**config.mk**
```make
export PLATFORM = ihp-sg13g2
export DESIGN_NAME = instr_fetch_unit
export DESIGN_NICKNAME = d
export VERILOG_FILES = /design/src/rtl/instr_fetch_unit.sv
export SDC_FILE = /design/constraint.sdc
export NUM_CORES = 1
export LEC_CHECK = 0
export BUFFER_PORTS_ARGS = -buffer_cell sg13g2_buf_2
export CORE_ASPECT_RATIO = 1.1
export CORE_UTILIZATION = 38
export CTS_CLUSTER_DIAMETER = 30
export CTS_CLUSTER_SIZE = 4
export DETAILED_ROUTE_END_ITERATION = 7
export GPL_TIMING_DRIVEN = 0
export PLACE_DENSITY_LB_ADDON = 0.25
export SETUP_SLACK_MARGIN = 0.15
export SYNTH_ARGS = -nofsm -noshare
export SYNTH_HDL_FRONTEND = slang
export SYNTH_SLANG_ARGS = --single-unit
```
**constraint.sdc**
```tcl
create_clock -name clk -period 5.2 [get_ports clk]
set_input_delay 0.52 -clock clk [delete_from_list [all_inputs] [get_ports clk]]
set_output_delay 0.52 -clock clk [all_outputs]
set_load 0.02 [all_outputs]
```
**src/rtl/instr_fetch_unit.sv**
```systemverilog
// Fetch stage of the multi-cycle MIPS core: owns the PC, reads imem over req/ack and holds the IR for decode.
// Optional macro HALT_ON_ILLEGAL_EN stops fetch on an opcode outside {R-type, lw, sw, beq}.
module instr_fetch_unit #(
  parameter int unsigned                PC_WIDTH = 32,
  parameter logic [PC_WIDTH-1:0]        RESET_PC = {PC_WIDTH{1'b0}}
) (
  input  logic                clk,
  input  logic                rst_n,
  output logic                imem_req,
  output logic [PC_WIDTH-1:0] imem_addr,
  input  logic [31:0]         imem_rdata,
  input  logic                imem_ack,
  output logic [31:0]         ir,
  output logic [5:0]          opcode,
  output logic                ir_valid,
  input  logic                ir_ready,
  input  logic                branch_taken,
  output logic [PC_WIDTH-1:0] pc,
  output logic [PC_WIDTH-1:0] pc_plus4,
  output logic                halted
);

  typedef enum logic [1:0] {
    S_IDLE  = 2'd0,
    S_FETCH = 2'd1,
    S_VALID = 2'd2,
    S_HALT  = 2'd3
  } state_t;

  localparam logic [PC_WIDTH-1:0] PC_STEP = {{(PC_WIDTH-3){1'b0}}, 3'd4};

`ifdef HALT_ON_ILLEGAL_EN
  function automatic logic is_legal_op(input logic [5:0] op);
    case (op)
      6'b000000, 6'b100011, 6'b101011, 6'b000100: is_legal_op = 1'b1;
      default:                                    is_legal_op = 1'b0;
    endcase
  endfunction
`endif

  state_t              state_q, state_d;
  logic [PC_WIDTH-1:0] pc_q, pc_d;
  logic [PC_WIDTH-1:0] pc_plus4_q, pc_plus4_d;
  logic [31:0]         ir_q, ir_d;
  logic                ir_valid_q, ir_valid_d;
  logic                req_q, req_d;
  logic                halted_q, halted_d;
  logic [PC_WIDTH-1:0] br_off_s;

  // Sign-extended word offset of a beq immediate, already scaled to bytes.
  assign br_off_s = {{(PC_WIDTH-18){ir_q[15]}}, ir_q[15:0], 2'b00};

  // Next-state and next-output logic for the fetch FSM.
  always_comb begin
    state_d    = state_q;
    pc_d       = pc_q;
    pc_plus4_d = pc_plus4_q;
    ir_d       = ir_q;
    ir_valid_d = ir_valid_q;
    req_d      = req_q;
    halted_d   = halted_q;
    case (state_q)
      S_IDLE: begin
        state_d = S_FETCH;
        req_d   = 1'b0;
      end
      S_FETCH: begin
        // An ack only counts against a request actually on the bus.
        if (req_q && imem_ack) begin
          ir_d  = imem_rdata;
          req_d = 1'b0;
`ifdef HALT_ON_ILLEGAL_EN
          if (!is_legal_op(imem_rdata[31:26])) begin
            halted_d   = 1'b1;
            ir_valid_d = 1'b0;
            state_d    = S_HALT;
          end else begin
            ir_valid_d = 1'b1;
            state_d    = S_VALID;
          end
`else
          ir_valid_d = 1'b1;
          state_d    = S_VALID;
`endif
        end else begin
          req_d = 1'b1;
        end
      end
      S_VALID: begin
        if (ir_ready) begin
          ir_valid_d = 1'b0;
          req_d      = 1'b1;
          state_d    = S_FETCH;
          if (branch_taken) begin
            pc_d = pc_plus4_q + br_off_s;
          end else begin
            pc_d = pc_plus4_q;
          end
          pc_plus4_d = pc_d + PC_STEP;
        end else begin
          state_d = S_VALID;
        end
      end
      S_HALT: begin
        req_d = 1'b0;
      end
      default: begin
        state_d    = S_IDLE;
        req_d      = 1'b0;
        ir_valid_d = 1'b0;
      end
    endcase
  end

  // State and output registers.
  always_ff @(posedge clk or negedge rst_n) begin
    if (!rst_n) begin
      state_q    <= S_IDLE;
      pc_q       <= RESET_PC;
      pc_plus4_q <= RESET_PC + PC_STEP;
      ir_q       <= 32'h0000_0000;
      ir_valid_q <= 1'b0;
      req_q      <= 1'b0;
      halted_q   <= 1'b0;
    end else begin
      state_q    <= state_d;
      pc_q       <= pc_d;
      pc_plus4_q <= pc_plus4_d;
      ir_q       <= ir_d;
      ir_valid_q <= ir_valid_d;
      req_q      <= req_d;
      halted_q   <= halted_d;
    end
  end

  assign imem_req  = req_q;
  assign imem_addr = pc_q;
  assign ir        = ir_q;
  assign opcode    = ir_q[31:26];
  assign ir_valid  = ir_valid_q;
  assign pc        = pc_q;
  assign pc_plus4  = pc_plus4_q;
  assign halted    = halted_q;

endmodule

```
**ihp-sg13g2_excerpts/config.mk**
```make
# From ihp-sg13g2/config.mk (excerpt)
# The design's config.mk overrides what is set with ?=.
export DONT_USE_CELLS += \
sg13g2_lgcp_1 \
sg13g2_sighold \
sg13g2_slgcp_1 \
sg13g2_dfrbp_2
export MIN_ROUTING_LAYER    ?= Metal2
export MAX_ROUTING_LAYER    ?= Metal5
```
**ihp-sg13g2_excerpts/tech.lef**
```lef
# From ihp-sg13g2/lef/sg13g2_tech.lef (excerpt)
LAYER Metal2
  TYPE ROUTING ;
  DIRECTION VERTICAL ;
  PITCH 0.48 ;
  WIDTH 0.20 ;
END Metal2
LAYER Metal3
  TYPE ROUTING ;
  DIRECTION HORIZONTAL ;
  PITCH 0.42 ;
  WIDTH 0.20 ;
END Metal3
LAYER Metal4
  TYPE ROUTING ;
  DIRECTION VERTICAL ;
  PITCH 0.48 ;
  WIDTH 0.20 ;
END Metal4
LAYER Metal5
  TYPE ROUTING ;
  DIRECTION HORIZONTAL ;
  PITCH 0.42 ;
  WIDTH 0.20 ;
END Metal5
# From ihp-sg13g2/lef/sg13g2_stdcell.lef (excerpt)
SITE CoreSite
  CLASS CORE ;
  SIZE 0.48 BY 3.78 ;
END CoreSite
```
**ihp-sg13g2_excerpts/setRC.tcl**
```tcl
# From ihp-sg13g2/setRC.tcl (excerpt)
# kohm/um and pF/um, for estimates until the routed wires are extracted.
set_layer_rc -layer Metal2 -resistance 2.53519E-03 -capacitance 1.69121E-04
set_layer_rc -layer Metal3 -resistance 1.54329E-03 -capacitance 1.82832E-04
set_layer_rc -layer Metal4 -resistance 6.31424E-04 -capacitance 1.66454E-04
set_layer_rc -layer Metal5 -resistance 6.84051E-04 -capacitance 8.57431E-05
set_wire_rc -signal -resistance 2.07259E-03 -capacitance 1.73072E-04
set_wire_rc -clock -resistance 2.48603E-03 -capacitance 1.44812E-04
```
**ihp-sg13g2_excerpts/cells.lib**
```liberty
/* Parts of the Liberty data used for synthesis and timing (excerpt, values as in the source).
   Cells: for some kinds of gate, the type with the most instances after synthesis of run 1. Some
   cells of the worst setup path after synthesis of run 1 are included. Delay tables are given for
   some arcs of that path, cut to the rows and columns near its slews and loads. Where several
   tables fit an arc's edges, the slowest sets its delay; tables that set no delay on this path are
   left out. Other cells, attributes and tables are omitted. */
/* ihp-sg13g2/lib/sg13g2_stdcell_typ_1p20V_25C.lib */
library (sg13g2_stdcell_typ_1p20V_25C) {
  delay_model : table_lookup;
  capacitive_load_unit (1,pf);
  leakage_power_unit : "1pW";
  time_unit : "1ns";
  voltage_unit : "1V";
  nom_temperature : 25;
  nom_voltage : 1.2;
  operating_conditions (sg13g2_stdcell_typ_1p20V_25C) {
    process : 1;
    temperature : 25;
    voltage : 1.2;
  }
  lu_table_template (TIMING_DELAY_7x7ds1) {
    variable_1 : input_net_transition;
    variable_2 : total_output_net_capacitance;
  }
  cell (sg13g2_a221oi_1) {
    area : 14.5152;
    pin (Y) {
      direction : "output";
      function : "!((A1*A2)+(B1*B2)+C1)";
      max_capacitance : 0.3;
      timing () {
        related_pin : "A2";
        timing_sense : negative_unate;
        timing_type : combinational;
        when : "(A1 * B1 * !B2 * !C1)";
        cell_rise (TIMING_DELAY_7x7ds1) {
          index_1 ("0.0186, 0.0966");
          index_2 ("0.001, 0.0234, 0.039");
          values ( \
            "0.118621, 0.318279, 0.455509", \
            "0.148888, 0.349803, 0.48724" \
          );
        }
      }
    }
    pin (A1) {
      direction : "input";
      capacitance : 0.00296655;
    }
    pin (A2) {
      direction : "input";
      capacitance : 0.00300247;
    }
    pin (B1) {
      direction : "input";
      capacitance : 0.00292453;
    }
    pin (B2) {
      direction : "input";
      capacitance : 0.00302059;
    }
    pin (C1) {
      direction : "input";
      capacitance : 0.0028559;
    }
  }
  cell (sg13g2_and4_1) {
    area : 14.5152;
    pin (X) {
      direction : "output";
      function : "(A*B*C*D)";
      max_capacitance : 0.3;
      timing () {
        related_pin : "B";
        timing_sense : positive_unate;
        timing_type : combinational;
        cell_rise (TIMING_DELAY_7x7ds1) {
          index_1 ("0.0186, 0.0966, 0.174");
          index_2 ("0.001, 0.0234, 0.039");
          values ( \
            "0.127583, 0.210797, 0.255763", \
            "0.157046, 0.240545, 0.285983", \
            "0.18056, 0.26552, 0.311143" \
          );
        }
      }
    }
    pin (A) {
      direction : "input";
      capacitance : 0.00236977;
    }
    pin (B) {
      direction : "input";
      capacitance : 0.00249579;
    }
    pin (C) {
      direction : "input";
      capacitance : 0.00249119;
    }
    pin (D) {
      direction : "input";
      capacitance : 0.00249915;
    }
  }
  cell (sg13g2_buf_1) {
    area : 7.2576;
    cell_leakage_power : 110.317;
    pin (X) {
      direction : "output";
      function : "A";
      max_capacitance : 0.3;
    }
    pin (A) {
      direction : "input";
      capacitance : 0.00226339;
    }
  }
  cell (sg13g2_buf_2) {
    area : 9.072;
    pin (X) {
      direction : "output";
      function : "A";
      max_capacitance : 0.6;
      timing () {
        related_pin : "A";
        timing_sense : positive_unate;
        timing_type : combinational;
        cell_rise (TIMING_DELAY_7x7ds1) {
          index_1 ("0.0186, 0.0966");
          index_2 ("0.001, 0.0468, 0.078");
          values ( \
            "0.0560683, 0.126202, 0.169967", \
            "0.0935084, 0.164723, 0.20844" \
          );
        }
      }
    }
    pin (A) {
      direction : "input";
      capacitance : 0.00261926;
    }
  }
  cell (sg13g2_dfrbpq_1) {
    area : 48.9888;
    cell_leakage_power : 510.516;
    pin (Q) {
      direction : "output";
      function : "IQ";
      max_capacitance : 0.3;
    }
    pin (CLK) {
      direction : "input";
      capacitance : 0.00276968;
    }
    pin (D) {
      direction : "input";
      capacitance : 0.00141962;
    }
    pin (RESET_B) {
      direction : "input";
      capacitance : 0.00508666;
    }
    ff (IQ,IQN) {
      clear : "RESET_B'";
      clocked_on : "CLK";
      next_state : "D";
    }
  }
  cell (sg13g2_nand2_1) {
    area : 7.2576;
    cell_leakage_power : 81.2456;
    pin (Y) {
      direction : "output";
      function : "!(A*B)";
      max_capacitance : 0.3;
    }
    pin (A) {
      direction : "input";
      capacitance : 0.00288593;
    }
    pin (B) {
      direction : "input";
      capacitance : 0.00297812;
    }
  }
  cell (sg13g2_nand2b_1) {
    area : 9.072;
    pin (Y) {
      direction : "output";
      function : "!(!A_N*B)";
      max_capacitance : 0.3;
      timing () {
        related_pin : "B";
        timing_sense : negative_unate;
        timing_type : combinational;
        cell_fall (TIMING_DELAY_7x7ds1) {
          index_1 ("0.0186, 0.0966, 0.174");
          index_2 ("0.001, 0.0234");
          values ( \
            "0.0378554, 0.132506", \
            "0.0611691, 0.167966", \
            "0.0754259, 0.198831" \
          );
        }
      }
    }
    pin (A_N) {
      direction : "input";
      capacitance : 0.00224218;
    }
    pin (B) {
      direction : "input";
      capacitance : 0.00302537;
    }
  }
  cell (sg13g2_nor2_1) {
    area : 7.2576;
    cell_leakage_power : 82.9235;
    pin (Y) {
      direction : "output";
      function : "!(A+B)";
      max_capacitance : 0.3;
    }
    pin (A) {
      direction : "input";
      capacitance : 0.00304068;
    }
    pin (B) {
      direction : "input";
      capacitance : 0.00291906;
    }
  }
  cell (sg13g2_nor4_2) {
    area : 21.7728;
    pin (Y) {
      direction : "output";
      function : "!(A+B+C+D)";
      max_capacitance : 0.6;
      timing () {
        related_pin : "B";
        timing_sense : negative_unate;
        timing_type : combinational;
        cell_rise (TIMING_DELAY_7x7ds1) {
          index_1 ("0.0186, 0.0966, 0.174");
          index_2 ("0.001, 0.0468, 0.078");
          values ( \
            "0.106402, 0.381209, 0.565723", \
            "0.131772, 0.407908, 0.592791", \
            "0.148284, 0.429142, 0.614416" \
          );
        }
      }
    }
    pin (A) {
      direction : "input";
      capacitance : 0.00575888;
    }
    pin (B) {
      direction : "input";
      capacitance : 0.00571716;
    }
    pin (C) {
      direction : "input";
      capacitance : 0.00567206;
    }
    pin (D) {
      direction : "input";
      capacitance : 0.00553397;
    }
  }
  cell (sg13g2_o21ai_1) {
    area : 9.072;
    cell_leakage_power : 126.64;
    pin (Y) {
      direction : "output";
      function : "!((A1+A2)*B1)";
      max_capacitance : 0.3;
      timing () {
        related_pin : "A1";
        timing_sense : negative_unate;
        timing_type : combinational;
        cell_fall (TIMING_DELAY_7x7ds1) {
          index_1 ("0.0186, 0.0966, 0.174");
          index_2 ("0.001, 0.0234");
          values ( \
            "0.0463427, 0.141384", \
            "0.0732122, 0.176555", \
            "0.089886, 0.206298" \
          );
        }
      }
    }
    pin (A1) {
      direction : "input";
      capacitance : 0.00337155;
    }
    pin (A2) {
      direction : "input";
      capacitance : 0.0033406;
    }
    pin (B1) {
      direction : "input";
      capacitance : 0.00320963;
    }
  }
}
```
# Cells and area after synthesis of run 1, for the excerpt's cell types

Instances and area:

| cell                          | number | total area (um^2) |
|---|---|---|
| dfrbpq_1                      | 96     | 4702.9 |
| buf_1                         | 95     | 689.5 |
| nand2_1                       | 92     | 667.7 |
| o21ai_1                       | 83     | 753.0 |
| nor2_1                        | 59     | 428.2 |
| nand2b_1                      | 22     | 199.6 |
| a221oi_1                      | 18     | 261.3 |
| buf_2                         | 9      | 81.6 |
| and4_1                        | 3      | 43.5 |
| nor4_2                        | 2      | 43.5 |
| types not in the excerpt (28) | 393    | 4727.9 |
| all cells                     | 872    | 12598.7 |

# Slew, load and delay along the worst setup path after synthesis of run 1

OpenSTA, ideal clock, no wires.

Kind: in2reg
Input arrival: 0.5200 ns

Arcs:

| cell     | pins    | edges        | input transition (ns) | fanout | output load (pF) | cell delay (ns) | output arrival (ns) |
|---|---|---|---|---|---|---|---|
| buf_2    | A -> X  | rise -> rise | 0.0000                | 10     | 0.0288           | 0.0895          | 0.6095 |
| nand2b_1 | B -> Y  | rise -> fall | 0.0686                | 2      | 0.0051           | 0.0717          | 0.6812 |
| nor3_1   | C -> Y  | fall -> rise | 0.0489                | 1      | 0.0028           | 0.0812          | 0.7623 |
| mux2_1   | A0 -> X | rise -> rise | 0.0797                | 2      | 0.0060           | 0.1208          | 0.8831 |
| o21ai_1  | A1 -> Y | rise -> fall | 0.0435                | 2      | 0.0058           | 0.0759          | 0.9591 |
| a221oi_1 | A2 -> Y | fall -> rise | 0.0560                | 2      | 0.0056           | 0.1745          | 1.1336 |
| and4_1   | B -> X  | rise -> rise | 0.1428                | 2      | 0.0115           | 0.2106          | 1.3442 |
| nand2_2  | A -> Y  | rise -> fall | 0.0725                | 5      | 0.0190           | 0.0873          | 1.4314 |
| nor4_2   | B -> Y  | fall -> rise | 0.0796                | 1      | 0.0087           | 0.1727          | 1.6041 |
| buf_8    | A -> X  | rise -> rise | 0.1386                | 10     | 0.0325           | 0.1197          | 1.7238 |
| and3_1   | C -> X  | rise -> rise | 0.0349                | 3      | 0.0112           | 0.1433          | 1.8671 |
| nand4_1  | D -> Y  | rise -> fall | 0.0644                | 4      | 0.0161           | 0.2192          | 2.0864 |
| nor4_2   | D -> Y  | fall -> rise | 0.2228                | 1      | 0.0051           | 0.1390          | 2.2253 |
| mux2_1   | S -> X  | rise -> fall | 0.1301                | 1      | 0.0051           | 0.1932          | 2.4185 |
| xnor2_1  | B -> Y  | fall -> fall | 0.0417                | 1      | 0.0014           | 0.0832          | 2.5017 |

Arrival time: 2.5017 ns
Data required time: 5.0748 ns
Setup slack: 2.5731 ns

==> run metrics, run 1 <==
status=finished, violations left; failing checks=max-fanout violations; final worst-path cycle share=0.6740; GR Util Metal4=0.002024; top cells by count, synth=96 x dfrbpq_1, 95 x buf_1, 92 x nand2_1; via-per-instance ratio=6.052; Primary FF master, synth=dfrbpq_1; worst-path fanout max=8; Avg WL per Cell=28.47 um; Routability Congestion=0.5299; largest net degree at the start of global routing=17; Pleak=1170 nW; Starting Density=0.3847; Max-slew headroom=0.8569; Non-Filler Instances=1118; first-pass GRT wire length=48150 um; Layout area overhead=21.51%; clk sink count=96; placed instance count=1101; final WL=31830 um; cell area after synthesis=0.01260 mm2; Starting DRT DRC Count=317; Metal2 Usage GRT=0.2022; cell count after synthesis=872; Post-DP HPWL=25910 um; pins over their fanout limit=1; max_cap viols=0; syn_area_per_cell=14.45 um2; quantity of hold-fixing buffers added after cts=0; die height=226.0 um; Yosys reg bits=96; area of the core=0.03275 mm2; row count=50; Critical Path RT=5.38 ns; number of H-tree levels=4; CP Class=reg -> reg; Filler cells=2025; Final TNS setup=0 ns; Die Wd=208.6 um; maximum VDD drop=6025 uV; most common cell in the netlist=dfrbpq_1; n_diodes=0; Congestion Overflow GR=0; register area share after synthesis=0.3733; GR Metal3 Demand/Resource=0.1562; DRT antenna net count=0; drt pass-1 iters=4; yosys warns=1; Final Util=0.4675; Final Max Tran Viols=0; Critical Path AT=3.69 ns; area of the multi-input gates=0.006677 mm2; PD cells=168.4 mW/mm2; clock slew at reported path FFs=0.03 ns; Final Skew=0.005419 ns; Final setup viols=0; via count=6766; RSZ-0062 raised after global routing=no; Resize count post-CTS=0; Power Total=0.002578 W; final net count=1157; fin crit period=3.505 ns; full die area=0.04714 mm2; Crit. End Element=flop; crit path launch type=flop; tap cell count=0; class of the worst hold path=reg -> reg; Register Area=0.004703 mm2; Final Hold Fails=0; Total Routing Usage GR=0.08925; Clock Latency Late Sink=0.30 ns; GRT busiest layer=Metal2; io pins=174; number of I/O port buffers=165; total CTS buffers=17; root buf cell=buf_8; post-CTS setup buffers=0; post-synth top area share=0.3733; fraction of layout cells with a size suffix above 1=0.1959; Yosys top cell by area=dfrbpq_1; Yosys cell types=38; clock buffer depth=2; CTS tree=built; Synth area leaders=dfrbpq_1 37%, mux2_1 6.8%, o21ai_1 6.0%; Worst-Margin Slew=0.3589 ns; number of global-route vias before repair=6968; DRC Markers=0; initial antenna violation count=0; Max Fclk=285.3 MHz
-- metal layers --
| metal | vias up | wire length, um |
|---|---|---|
| Metal1 | 3495 | - |
| Metal2 | 3120 | 15030 |
| Metal3 | 151 | 15760 |
| Metal4 | 0 | 1038 |
| Metal5 | - | 0 |
-- metrics by stage --
stage / setup WS [ns] / hold slack (ns) / cell area, um2
after global placement: 2.048 / 0.2815 / 14140
final: 1.695 / 0.2899 / 15310
after global routing: 1.412 / 0.3113 / 15310
after CTS: 1.723 / 0.2938 / 15310
after detailed placement: 1.711 / 0.2859 / 14560
after floorplan: 2.573 / 0.3003 / 12640
-- path summary, 6_finish.rpt --
kind	from	endpoint	slack [ns]	depth (start not counted)
worst max-delay path	pc_plus4[7]	pc_plus4[31]	1.70	21
worst min-delay path	imem_addr[29]	imem_addr[29]	0.29	2
worst max register to register	pc_plus4[7]	pc_plus4[31]	1.70	21
worst min register to register	imem_addr[29]	imem_addr[29]	0.29	2
max in group asynchronous	rst_n	ir[4]	3.87	5
min in group asynchronous	rst_n	imem_addr[23]	0.65	2
-- kinds of logic (layout without fill, tap and decap cells) --
logic type	after synthesis	in the layout	share of synthesized area
simple gates	352	352	0.2504
compound gates	155	155	0.1242
buf+inv	145	385	0.09620
flops	96	96	0.3733
xor+xnor	76	76	0.08756
mux	47	47	0.06769
other cells	1	7	0.0005761
-- cell type report --
cell class,count,area share
plain buffers,120,0.07028
clock buffers,17,0.04895
inverters,25,0.008888
multi-input cells,630,0.4361
flip-flops and latches,96,0.3072
tie cells,7,0.003318
repair buffers,223,0.1253
-- cell usage in the layout (no fill, tap or decap), types with 2 or more instances in the layout --
cell type and n:
nor3_1 30, o21ai_1 83, nor2_2 3, nand3b_1 8, nor4_1 15, buf_8 9
nand2_2 2, nand2b_1 22, buf_1 153, mux2_1 47, nand3_1 35, xnor2_1 49
buf_4 8, xor2_1 27, nor2b_1 11, a221oi_1 18, nand2_1 92, and3_1 9
a21oi_1 32, or2_1 11, dfrbpq_1 96, and4_1 3, nor4_2 2, a21o_1 8
or3_1 8, a22oi_1 12, buf_16 16, or4_1 5, nor2_1 59, and2_1 21
tielo 7, buf_2 174, inv_1 25, nand4_1 13
-- flip-flops by register name (all words and copies together) (netlist names) --
name       count
ir            32
state_q        2
imem_req       1
imem_addr     30
ir_valid       1
pc_plus4      30
-- worst max-delay path, stage by stage, from the launching register on --
cell	delay [ns]
dfrbpq_1	0.20
buf_8	0.09
buf_1	0.15
a22oi_1	0.20
nand2_1	0.12
a221oi_1	0.10
buf_2	0.14
o21ai_1	0.09
buf_4	0.09
buf_1	0.15
o21ai_1	0.15
buf_2	0.17
and2_1	0.11
buf_4	0.09
buf_1	0.15
a22oi_1	0.19
xnor2_1	0.19
nor4_1	0.18
nand4_1	0.34
nor4_2	0.19
mux2_1	0.21
xnor2_1	0.09
-- where the power goes --
part           internal (W)  switching (W)
clock              0.000460       0.000227
combinational      0.000307       0.000438
sequential          0.00110      0.0000396
total               0.00187       0.000705
No activity file was read; power rests on OpenSTA's default activity.
==> inputs of run 2 (changes only) <==
==> constraint.sdc (replaced) <==
create_clock -name clk -period 3.45 [get_ports clk]
set_input_delay 0.345 -clock clk [delete_from_list [all_inputs] [get_ports clk]]
set_output_delay 0.345 -clock clk [all_outputs]
set_load 0.02 [all_outputs]
==> run 2 against run 1 <==
The flow still finishes with violations (max-fanout violations); non-clock buffer count up 36; sequential cell count unchanged; via count increased by 2.2%; largest power group unchanged; combinational power grew 60%; register-to-register slack got worse by 1.4 ns; maximum frequency increased by 11%; critical path depth grew 8; sequential share of layout area decreased by 0.62 points; highest routed layer is now Metal5; sequential power grew 51%; setup slack got worse by 1.4 ns; routed wire length increased by 1.6%.
==> run metrics, run 2 (synthesized netlist as in run 1, its figures left out) <==
Final setup viols=0; number of H-tree levels=4; Critical Path AT=3.34 ns; Critical Path RT=3.62 ns; crit path launch type=flop; CTS tree=built; Final Hold Fails=0; Max Fclk=315.6 MHz; via-per-instance ratio=5.990; sw frac=0.2750; number of global-route vias before repair=6978; Layout area overhead=24.01%; final WL=32350 um; clock network fraction of design power=0.262; placed cell areas=0.01456 mm2; CP Class=reg -> reg; total CTS buffers=17; largest net degree at the start of global routing=17; failing checks=max-fanout violations; status=finished, violations left; Worst-Margin Slew=0.3629 ns; number of I/O port buffers=165; row count=50; Starting Density=0.3847; Post-DP HPWL=25910 um; most frequent cells in the layout=181 x buf_1, 179 x buf_2, 96 x dfrbpq_1; maximum VDD drop=10540 uV; PD cells=253.0 mW/mm2; Congestion Overflow GR=0; Final Max Tran Viols=0; tap cell count=0; most common cell after layout, fill and taps aside=buf_1; most used cell, CP=buf_1; io pins=174; Gate power share=0.302; Starting DRT DRC Count=344; pins over their fanout limit=1; Pleak=1153 nW; full die area=0.04714 mm2; max FFs per register=32; clock slew at reported path FFs=0.03 ns; first-pass GRT wire length=48260 um; Die Wd=208.6 um; CP max stage delay=0.20 ns; quantity of hold-fixing buffers added after cts=0; Worst path slowest cell=dfrbpq_1; fin crit period=3.168 ns; RSZ-0062 raised after global routing=yes; sequential power share=0.436; n_diodes=0; die height=226.0 um; final worst-path cycle share=0.9184; Clock Latency Late Sink=0.30 ns; root buf cell=buf_8; Total Routing Usage GR=0.08944; area of the core=0.03275 mm2; Power Total=0.003953 W; Max-slew headroom=0.8552; fin area=0.01562 mm2; Avg WL per Cell=28.03 um; initial antenna violation count=0; clock buffer depth=2; class of the worst hold path=in -> reg; Pint=0.002865 W; via count=6913; clk sink count=96; Routability Congestion=0.5299; drt pass-1 iters=4; final net count=1193; worst-path fanout max=8; DRC Markers=0; max_cap viols=0; Final Skew=0.005094 ns; DRT antenna net count=0; fraction of layout cells with a size suffix above 1=0.2002; NetSw=0.001087 W; Crit. End Element=flop
-- run 2: power groups by stage --
stage	logic (W)	clock network, W	registers, W
after floorplan	0.000688	0	0.00180
after global placement	0.00109	0	0.00174
after detailed placement	0.00112	0	0.00174
after CTS	0.00113	0.00106	0.00173
after global routing	0.00131	0.00110	0.00174
final	0.00119	0.00104	0.00172
-- run 2: area by class of cell --
cell class	count	area (um2)
Sequential cell	96	4703
Clock buffer	17	749.3
Buffer	120	1081
Multi-Input combinational cell	630	6699
Tie cell	7	50.80
Fill cell	2015	17130
Inverter	25	136.1
Timing Repair Buffer	259	2205
-- run 2: routing by layer --
| metal | wire (um) | vias to the layer above | track usage |
|---|---|---|---|
| Metal2 | 15400 | 3184 | 0.2028 |
| Metal4 | 1063 | 2 | 0.002024 |
| Metal1 | - | 3569 | - |
| Metal3 | 15880 | 158 | 0.1564 |
| Metal5 | 9 | - | 0 |
-- run 2: worst paths after layout --
path                                      from            end  slack (ns)  cells past startpoint
worst max-delay path               pc_plus4[7]   pc_plus4[22]        0.28                     29
worst min-delay path            imem_rdata[15]         ir[15]        0.20                      3
worst max register to register     pc_plus4[7]   pc_plus4[22]        0.28                     29
worst min register to register   imem_addr[29]  imem_addr[29]        0.29                      2
max in group asynchronous                rst_n          ir[4]        2.30                      5
min in group asynchronous                rst_n  imem_addr[23]        0.47                      2
-- run 2: what timing repair did --
item                       CTS  global route
setup buffers                2            34
pin swaps                    1             8
setup endpoints to repair    4             7
resized for setup            1            10
-- run 2: per-stage QoR --
step | util | cells | setup WS [ns] | setup TNS, ns | hold WS [ns]
finish | 0.4771 | 1154 | 0.2816 | 0 | 0.2045
global route | 0.4771 | 1154 | 0.05837 | 0 | 0.1669
CTS | 0.4684 | 1120 | 0.1949 | 0 | 0.1766
detailed placement | 0.4446 | 1101 | -0.03917 | -0.03917 | 0.2859
global placement | 0.4317 | 1043 | 0.4100 | 0 | 0.2815
floorplan | - | 878 | 0.8857 | 0 | 0.3003
-- run 2: critical path: cells and delay by family (launching register included) --
family / cells / cell delay, ns
XOR/XNOR: 2 / 0.20
AO/OA/AOI/OAI: 5 / 0.65
AND/OR/NAND/NOR: 3 / 0.26
buffers and inverters: 19 / 1.70
flip-flops: 1 / 0.20
==> inputs of run 3 (changes only) <==
--- a/config.mk
+++ b/config.mk
@@ -5,6 +5,7 @@
 export SDC_FILE = /design/constraint.sdc
 export NUM_CORES = 1
 export LEC_CHECK = 0
+export ABC_AREA = 1
 export BUFFER_PORTS_ARGS = -buffer_cell sg13g2_buf_2
 export CORE_ASPECT_RATIO = 1.1
 export CORE_UTILIZATION = 38
==> run 3 against run 2 <==
The run still ends with max-fanout violations unresolved; register-to-register slack improved by 0.16 ns; area after synthesis is 16% lower; non-clock buffer count decreased by 78; critical path depth grew 3; final cell count fell by 15%; maximum frequency increased by 5.3%; total power rose by 74%; worst hold slack better by 0.0050 ns; routed wire length is 23% lower; largest cell class unchanged; largest power group is now combinational cells.
==> run metrics, run 3 <==
CP startpoint=ir[1]; Congestion Overflow GR=0; DRC Markers=0; most common cell after layout, fill and taps aside=buf_2; final net count=1016; final worst-path cycle share=0.8724; most frequent cells in the layout=167 x buf_2, 128 x buf_1, 109 x nand2_1; status=finished, violations left; total CTS buffers=17; max FFs per register=32; die height=210.0 um; syn_area_per_cell=14.70 um2; R2R setup slack=0.44 ns; CP top delay family=simple AND/OR/NAND/NOR gates; number of I/O port buffers=165; io pins=174; number of H-tree levels=4; CP Class=reg -> reg; fin crit period=3.010 ns; area of the multi-input gates=0.004950 mm2; Final TNS setup=0 ns; initial antenna violation count=0; register area share after synthesis=0.4444; failing checks=max-fanout violations; n_diodes=0; worst-path fanout max=5; Synth area leaders=dfrbpq_1 44%, nand2_1 7.8%, mux2_1 6.9%; drt pass-1 iters=4; Avg WL per Cell=25.40 um; Hold Path Cell Cnt=3; most used cell, CP=nand2_2; via count=5139; Worst-Margin Slew=0.4075 ns; most common cell in the netlist=nand2_1; tap cell count=0; Die Wd=194.1 um; DRT antenna net count=0; final WL=24810 um; Final setup viols=0; Register Area=0.004707 mm2; Critical Path RT=3.63 ns; hold_sp=imem_rdata[4]; WHS Endpoint=ir[4]; crit path buf inv count=1; Max-slew headroom=0.8375; pins over their fanout limit=1; Pleak=925.1 nW; Post-DP HPWL=20360 um; clk sink count=96; PD cells=512.3 mW/mm2; reg2reg end=pc_plus4[30]; Clock Latency Late Sink=0.30 ns; RSZ-0062 raised after global routing=no; cell count after synthesis=720; root buf cell=buf_8; cell area after synthesis=0.01058 mm2; Filler cells=1617; Worst path slowest cell=dfrbpq_1; post-synth top area share=0.4444; Starting DRT DRC Count=195; Crit. End Element=flop; Critical Path AT=3.19 ns; Starting Density=0.3927; Worst R2R Path Depth=32; class of the worst hold path=in -> reg; yosys warns=1; CTS tree=built; Layout area overhead=26.65%; first-pass GRT wire length=37480 um; clock buffer depth=2; largest net degree at the start of global routing=17; CP max stage delay=0.22 ns; full die area=0.04077 mm2; via-per-instance ratio=5.260; Primary FF master, synth=dfrbpq_1; Yosys reg bits=96; Max Fclk=332.2 MHz; Final Skew=0.006387 ns; row count=45; Final Hold Fails=0; Final Util=0.4974; number of global-route vias before repair=5389; Routability Congestion=0.5857; max_cap viols=0; Yosys top cell by area=dfrbpq_1; maximum VDD drop=7373 uV; r2r startpoint=ir[1]; crit path launch type=flop; Total Routing Usage GR=0.08116; clock slew at reported path FFs=0.03 ns; fraction of layout cells with a size suffix above 1=0.2487; Yosys cell types=34; Final Max Tran Viols=0; area of the core=0.02694 mm2; top cells by count, synth=114 x nand2_1, 96 x dfrbpq_1, 75 x nor2_1
## run 3: cell count changes after synthesis, sizes merged, moves of 11 or more
cell    delta
nand2b    -13
a21oi     +30
and2      -18
a221oi    -18
nor2      +23
o21ai     -48
buf       -53
inv       +36
nand2     +44
a22oi     -11
xnor2     -19
nor3      -24
nor4      -17
## run 3: worst min-delay path: stages
cell	delay, ns
buf_2	0.06
nand2_1	0.04
o21ai_1	0.04
## run 3: metrics by stage
step                      cells  power (W)  area, um2  worst slack [ns]  hold WS [ns]
after floorplan             726   0.004746      10630            0.4345        0.2825
after global placement      891   0.005722      12120          -0.03636        0.3003
after detailed placement    930   0.005796      12410           -0.1038        0.3013
after CTS                   950   0.006841      13180            0.1980        0.1815
after global routing        977   0.007332      13400            0.1485        0.1825
final                       977   0.006865      13400            0.4401        0.2095
## run 3: cells by family (layout without fill, tap and decap cells)
group           count (synthesis)  count (layout)  share of synthesized area
simple gates                  304             304                     0.2389
buf+inv                       128             379                    0.08934
compound gates                101             101                    0.08950
flops                          96              96                     0.4444
xor+xnor                       50              50                    0.06859
mux                            40              40                    0.06859
other cells                     1               7                  0.0006859
## run 3: worst max-delay path by stage
stage / endpoint / slack, ns / depth (start not counted)
after global routing: pc_plus4[31] / 0.15 / 32
after CTS: pc_plus4[30] / 0.20 / 30
after floorplan: pc_plus4[31] / 0.43 / 29
after detailed placement: pc_plus4[30] / -0.10 / 27
after global placement: pc_plus4[31] / -0.04 / 27
final: pc_plus4[30] / 0.44 / 32
## run 3: repair_timing
item                                    in CTS  in global routing
endpoints found under the setup margin       5                  5
hold buffers                                 0                  0
gates cloned                                 0                  0
setup buffers                                3                 27
gates resized for setup                      0                  8
pin swaps                                    3                 16
## run 3: cell type report
type	instances	area share
Inverter	61	0.02586
Multi-Input combinational cell	495	0.3693
Buffer	67	0.04468
Timing Repair Buffer	234	0.1492
Sequential cell	96	0.3512
Tie cell	7	0.003791
Clock buffer	17	0.05592
## run 3: metal layers
layer	part of all wire	wire (um)	global-route usage
Metal2	0.52	12900	0.1899
Metal5	0.00073	18	0
Metal4	0.012	301	0
Metal3	0.47	11600	0.1384
## run 3: power by group
group | switching, W | total, W | internal (W)
clock | 0.000331 | 0.00103 | 0.000694
combinational | 0.00188 | 0.00325 | 0.00137
sequential | 0.000335 | 0.00259 | 0.00226
